## src/rtl/phy_rx_demux.sv

```systemverilog
// Receive-side lane demultiplexer: rebuilds 4-word groups from the serialized
// clk_4f stream and presents each complete group with a one-cycle strobe.
module phy_rx_demux #(
    parameter int WIDTH     = 9,
    parameter int ALIGN_DLY = 2,
    parameter int CNT_W     = 8
) (
    input  logic             clk_4f,
    input  logic             reset,
    input  logic [WIDTH-1:0] data_in,
    output logic [WIDTH-1:0] data0,
    output logic [WIDTH-1:0] data1,
    output logic [WIDTH-1:0] data2,
    output logic [WIDTH-1:0] data3,
    output logic             out_valid,
    output logic             locked,
    output logic [CNT_W-1:0] group_count
);

    typedef enum logic [1:0] {
        IDLE = 2'd0,
        WAIT = 2'd1,
        RUN  = 2'd2
    } state_t;

    // WAIT leaves one cycle early so that the RUN edge at cycle ALIGN_DLY captures lane 0.
    localparam logic [3:0] DLY_LAST = 4'((ALIGN_DLY > 1) ? (ALIGN_DLY - 1) : 0);

    state_t           state_q, state_d;
    logic [1:0]       phase_q, phase_d;
    logic [3:0]       dly_q, dly_d;
    logic [WIDTH-1:0] hold_q [3];
    logic [WIDTH-1:0] hold_d [3];
    logic [WIDTH-1:0] data_q [4];
    logic [WIDTH-1:0] data_d [4];
    logic             out_valid_q, out_valid_d;
    logic             locked_q, locked_d;
    logic [CNT_W-1:0] cnt_q, cnt_d;
    logic             capture;

    always_comb begin
        state_d     = state_q;
        phase_d     = phase_q;
        dly_d       = dly_q;
        hold_d      = hold_q;
        data_d      = data_q;
        out_valid_d = 1'b0;
        cnt_d       = cnt_q;
        capture     = 1'b0;

        case (state_q)
            IDLE: begin
                phase_d = 2'd0;
                dly_d   = 4'd0;
                if (ALIGN_DLY == 0) begin
                    // No transmit latency: the cycle-0 word is already lane 0.
                    state_d = RUN;
                    capture = 1'b1;
                end else if (ALIGN_DLY == 1) begin
                    state_d = RUN;
                end else begin
                    state_d = WAIT;
                    dly_d   = 4'd1;
                end
            end
            WAIT: begin
                if (dly_q == DLY_LAST) begin
                    state_d = RUN;
                    phase_d = 2'd0;
                end else begin
                    dly_d = dly_q + 4'd1;
                end
            end
            RUN: begin
                capture = 1'b1;
            end
            default: begin
                state_d = IDLE;
            end
        endcase

        if (capture) begin
            phase_d = phase_q + 2'd1;
            if (phase_q == 2'd3) begin
                data_d[0]   = hold_q[0];
                data_d[1]   = hold_q[1];
                data_d[2]   = hold_q[2];
                data_d[3]   = data_in;
                out_valid_d = 1'b1;
                cnt_d       = cnt_q + CNT_W'(1);
            end else begin
                hold_d[phase_q] = data_in;
            end
        end

        locked_d = (state_d == RUN);
    end

    always_ff @(posedge clk_4f) begin
        if (!reset) begin
            state_q     <= IDLE;
            phase_q     <= 2'd0;
            dly_q       <= 4'd0;
            out_valid_q <= 1'b0;
            locked_q    <= 1'b0;
            cnt_q       <= '0;
        end else begin
            state_q     <= state_d;
            phase_q     <= phase_d;
            dly_q       <= dly_d;
            out_valid_q <= out_valid_d;
            locked_q    <= locked_d;
            cnt_q       <= cnt_d;
        end
    end

    for (genvar gi = 0; gi < 3; gi++) begin : g_hold
        always_ff @(posedge clk_4f) begin
            if (!reset) begin
                hold_q[gi] <= '0;
            end else begin
                hold_q[gi] <= hold_d[gi];
            end
        end
    end

    for (genvar gi = 0; gi < 4; gi++) begin : g_data
        always_ff @(posedge clk_4f) begin
            if (!reset) begin
                data_q[gi] <= '0;
            end else begin
                data_q[gi] <= data_d[gi];
            end
        end
    end

    assign data0       = data_q[0];
    assign data1       = data_q[1];
    assign data2       = data_q[2];
    assign data3       = data_q[3];
    assign out_valid   = out_valid_q;
    assign locked      = locked_q;
    assign group_count = cnt_q;

endmodule

```

## config.mk

```make
export PLATFORM = asap7
export DESIGN_NAME = phy_rx_demux
export DESIGN_NICKNAME = d
export VERILOG_FILES = /design/src/rtl/phy_rx_demux.sv
export SDC_FILE = /design/constraint.sdc
export NUM_CORES = 1
export LEC_CHECK = 0
export CAP_MARGIN = 20
export CORE_MARGIN = 0.75
export CORE_UTILIZATION = 55
export CORNER = TC
export CTS_CLUSTER_DIAMETER = 10
export DETAILED_ROUTE_END_ITERATION = 12
export DONT_BUFFER_PORTS = 1
export PLACE_DENSITY = 0.8
export SLEW_MARGIN = 20
export SYNTH_ARGS = -nofsm -noshare
export SYNTH_HDL_FRONTEND = slang
export SYNTH_SLANG_ARGS = --single-unit
```

## constraint.sdc

```tcl
# times in ps, capacitances in fF
create_clock -name clk_4f -period 260 [get_ports clk_4f]
set_input_delay 13 -clock clk_4f [delete_from_list [all_inputs] [get_ports clk_4f]]
set_output_delay 13 -clock clk_4f [all_outputs]
set_load 3 [all_outputs]
```

Word-level counts from Yosys, hierarchy flattened:

Cells that the tools add are included.

* mux-type cells: 12
* bitwise gates (word level): 2
* divide/modulo/power cells: 0
* equal/unequal tests: 7
* multiply operators: 0
* add/sub/neg operators: 3
* magnitude comparators: 2
* shift-type cells: 0
* reduce and logical (&&, ||, !) cells: 9

Operators with widths (number)
* 27-bit bitwise mux: 1
* 9-bit demux with 2-bit select: 1
* 2-bit AND reduction: 5
* 9-bit 2-to-1 mux: 1
* 8-bit by 1-bit adder with 8-bit output (second input constant): 1
* 4-bit one-hot mux with 2 select lines: 1
* 2-bit equality test (second input constant): 3
* 2-bit 2-to-1 mux: 3
* 2-bit one-hot mux with 3 select lines: 1
* 4-bit by 1-bit adder with 4-bit output (second input constant): 1
* 4-bit by 1-bit equality test with 1-bit output (second input constant): 1
* 4-bit 2-to-1 mux: 1
* 2-bit one-hot mux with 2 select lines: 1
* 3-bit >= comparator (second input constant): 1
* 3-bit by 1-bit < comparator with 1-bit output (second input constant): 1
* 3-bit inequality test (second input constant): 1
* 2-bit NOT with 3-bit output: 1
* 3-bit nonzero test: 1
* 2-bit by 1-bit adder with 2-bit output (second input constant): 1
* 2-bit by 1-bit equality test with 1-bit output (second input constant): 1
* 2-bit zero test: 1
* 1-bit 2-to-1 mux: 2
* 2-bit inequality test (second input constant): 1
* 2-bit nonzero test: 1
* other kinds (2): 2

* memories: 0
* register bits: 81
* bits of input ports: 11
* output and inout bits: 46
* bits in writable memories: 0
* logic and storage cells: 48
* bits in read-only memories: 0
* bits in latches: 0

Longest topological paths before layout:

* word-level depth: 6
* depth in mapped cells: 7
* gate-level depth less buffers: 4

Worst setup path after synthesis:

No wires, ideal clock.

* path kind: register to register
* start point: register state_q[0]
* end point: register hold_q[25] in the netlist's numbering
* path slack: 25.6 ps
* setup time: 20.1 ps
* data required time: 239.9 ps
* clock period less this slack: 234.4 ps
* arrival time: 214.3 ps
* path buffers: 3
* cell stages (with the launch flop): 8
* cells stage by stage: DFFHQNx1 -> BUFx6f -> NAND2x1 -> OR3x1 -> BUFx3 -> BUFx6f -> NAND2x1 -> OA211x2

* longest elaborated chain between the ends: 3

RTL lines
* start: declaration: RTL line 29 `state_t state_q, state_d;`
* start signal: assignment: RTL line 108 `state_q <= state_d;`
* 2-bit equality test: RTL line 51 `case (state_q)`
* 1-bit 2-to-1 mux: RTL line 51
* 2-bit AND reduction (no source line)
* end signal: indexed assignment: RTL line 122 `hold_q[gi] <= hold_d[gi];`
* end: declaration: RTL line 32 `logic [WIDTH-1:0] hold_q [3];`

Every way passes these cells.
A chain may end at the register's enable or synchronous reset.

Worst setup path in the final report:

* start point: register state_q[1]
* end point: register data_q (netlist bit data0[0])

* longest elaborated chain between the ends: 3

RTL lines
* 2-bit equality test: RTL line 51
* 1-bit 2-to-1 mux: RTL line 51
* 2-bit AND reduction (no source line)
* end signal: indexed assignment: RTL line 132 `data_q[gi] <= data_d[gi];`
* end: declaration: RTL line 34 `logic [WIDTH-1:0] data_q [4];`

Every way passes these cells.

==> qor.csv <==
stage;metric;value;unit
run;number of max-cap violations;0;
route;post-route ant nets;0;
worst_setup_path;CP Data Required Time;325;ps
timing;final setup fails;0;
cells_and_area;cell area after layout;52.6;um^2
clock_network;Clk Latency, worst-skew pair;68;ps
worst_setup_path;cells along the critical path;BUFx3, INVx2, AND4x1, BUFx8, NAND2x1, OA211x2;
cells_and_area;share of layout cells above drive strength 1;40.6;%
worst_setup_path;Worst setup EP type;register;
clock_network;CTS root buf;BUFx2;
clock_network;clk sinks;80;
timing;period utilization;96.8;%
timing;Setup TNS;0;ps
cells_and_area;Core Util, Final;62.0;%
route;M4 wire len;100;um
timing;number of slew-limit violations in the final report;0;
clock_network;H-tree depth;3;
clock_network;Clock Tree Buf Depth;2;
synthesis;Distinct cells, synth;26;
synthesis;Synthesized Nets;356;
route;DRC violations left;0;
worst_setup_path;Crit path largest cell delay;66;ps
worst_setup_path;CP delay by family, top;buffers and inverters;
place;GP Congestion;0.542;
synthesis;top post-synthesis cells by area;DFFHQNx1 (50%), OA211x2 (16%), NAND2x1 (11%);
cells_and_area;fin nets;390;
worst_setup_path;Buf/Inv on CP;3;
outcome;status;finished, final reports clean;
timing;WHS;6.05;ps
clock_network;TritonCTS clock tree;done;
grt;global-route wire length before repair;1280;um
floorplan;Die ar.;115;um^2
floorplan;# rows;34;
timing;post-layout min period;252;ps
place;DP HPWL;490;um
synthesis;synthesized netlist cell count;345;
place;DP Area;47.6;um^2
timing;RSZ-0062 raised after global routing;no;
synthesis;cell area after synthesis;47.0;um^2
cells_and_area;number of fill cells;374;
synthesis;mean post-synth cell area;0.136;um^2
floorplan;die height;10.7;um
synthesis;sequential fraction of the synthesis area;49.6;%
synthesis;leading area contributor after synthesis;DFFHQNx1;
synthesis;Syn. warnings;1;
power;Worst VDD drop;3580;uV
floorplan;initial core utilization;55.5;%
floorplan;IO Pins;57;
cells_and_area;final cell count without fillers;452;
synthesis;post-synth top area share;49.6;%
route;WL/cell;1.81;um
worst_setup_path;slowest CP cell;DFFHQNx1;
timing;Worst-Margin Slew;221;ps
worst_setup_path;Worst EP arrival;317;ps
grt;gr ovfl total;0;
power;PwrDens;12200;nW/um^2
route;M3 Routed Length;365;um
timing;worst clock skew;6.85;ps
cells_and_area;diode count;0;
clock_network;CTS Buf Count;9;
place;count of input and output buffers;0;
cells_and_area;Area Overhead vs Synth;11.7;%
place;# placed instances;398;
worst_hold_path;Hold Path Class;input pin to register;
worst_setup_path;Worst setup SP type;register;
clock_network;clk slew on worst S/H paths;45;ps
synthesis;count of state elements after synthesis;80;
route;Avg Vias per Cell;6.84;
timing;Max-slew headroom;31.0;%
route;Initial DRT Pass Iterations;3;
grt;GRT Util Overall;8.91;%
worst_setup_path;crit path max fanout;42;
floorplan;Die Wd;10.7;um
grt;largest net degree at the start of global routing;80;
timing;Max Fclk;3970;MHz
route;drt total wl;818;um
route;starting DRC count in detailed routing;95;
power;leak pwr;50.8;nW
worst_setup_path;crit path kind;register to register;
floorplan;core box area;84.8;um^2
timing;count of final hold-check violations;0;
grt;number of global-route vias before repair;2719;
route;Via Count;3091;
route;wl on M2;309;um
## through the flow
stage                     setup slack, ps  total power, W
after floorplan                      25.6        0.000413
after global placement               16.9        0.000410
after detailed placement             13.7        0.000411
after CTS                            7.00        0.000644
after global routing                0.261        0.000659
final                                8.31        0.000643
## placed cells by master (no fill, tap or decap), types with 2 or more instances in the layout
cell type,instances
DFFHQNx1,80
OA211x2,65
NAND2x1,58
INVx1,51
BUFx2,46
OR2x2,13
OR3x1,9
BUFx3,8
AND3x1,6
OA21x2,5
AOI21x1,5
AND2x2,5
AO21x1,4
OAI21x1,4
NOR2x1,3
INVx2,2
AND4x1,2
AND5x1,2
OR4x1,2
INVx5,2
## layer usage
metal  GRT usage (%)  vias to the layer above  share of wire, %
M7                 0                        -                 0
M6                 0                        0                 0
M5              3.84                        0               5.3
M4              2.80                       48                12
M3              15.9                      189                45
M2              21.4                     1644                38
M1                 -                     1210                 -
## state kept, by name, summed over array words and instances, names as in the netlist
register and flops:
data0 9, data1 9, data2 9, data3 9
dly_q 4, group_count 8, hold_q 27, out_valid 1
phase_q 2, state_q 2
## report_power, final
part           switching (W)  internal [W]  leakage, nW
sequential        0.00000460      0.000367         17.5
combinational      0.0000205     0.0000169         31.1
clock               0.000141     0.0000930         2.12
total               0.000166      0.000477         50.8
## Yosys cell counts
library cell,n
BUFx6f,4
BUFx3,5
BUFx4f,1
AO21x1,4
AOI21x1,5
DFFHQNx1,80
INVx1,51
OR3x1,9
INVx2,2
BUFx12f,1
AND3x1,6
NOR2x1,3
XNOR2x1,1
OA21x2,5
AND4x1,2
AND3x2,1
AND5x1,2
OR4x1,3
XNOR2x2,1
OAI21x1,4
OR2x2,13
BUFx2,13
OR5x1,1
NAND2x1,58
OA211x2,65
AND2x2,5
## final cells by class
| type | count | area, um^2 | share of cell area, % |
|---|---|---|---|
| Sequential cell | 80 | 23.3 | 44.4 |
| Multi-Input combinational cell | 188 | 19.0 | 36.2 |
| Timing Repair Buffer | 47 | 3.72 | 7.07 |
| Inverter | 53 | 2.35 | 4.47 |
| Tap cell | 68 | 1.98 | 3.77 |
| Clock buffer | 11 | 1.21 | 2.30 |
| Clock inverter | 5 | 0.948 | 1.80 |
## cell families (layout without fill, tap and decap cells)
family          count (synthesis)  in the layout  synth area share [%]
simple gates                  103            103                  19.5
compound gates                 83             83                  20.2
flops                          80             80                  49.6
buf+inv                        77            116                  9.98
xor+xnor                        2              2                 0.713
## what timing repair did
action,CTS,global route
setup endpoints to repair,0,3
setup buffers,0,1
endpoints found under the hold margin,80,1
hold buffers,36,1
resized for setup,0,2
## tightest hold or removal path, cell delays in order
cell     delay, ps
BUFx2           15
BUFx2           19
OA211x2         30
BUFx2           19
## final timing paths
kind | cells after the start | start | endpoint | slack (ps)
setup / recovery | 6 | state_q[1] | data0[0] | 8
setup reg to reg | 6 | state_q[1] | data0[0] | 8
hold / removal | 4 | data_in[8] | hold_q[8] | 6
hold reg to reg | 1 | group_count[6] | group_count[6] | 56
Note: power is estimated with default switching activity, not from simulation.
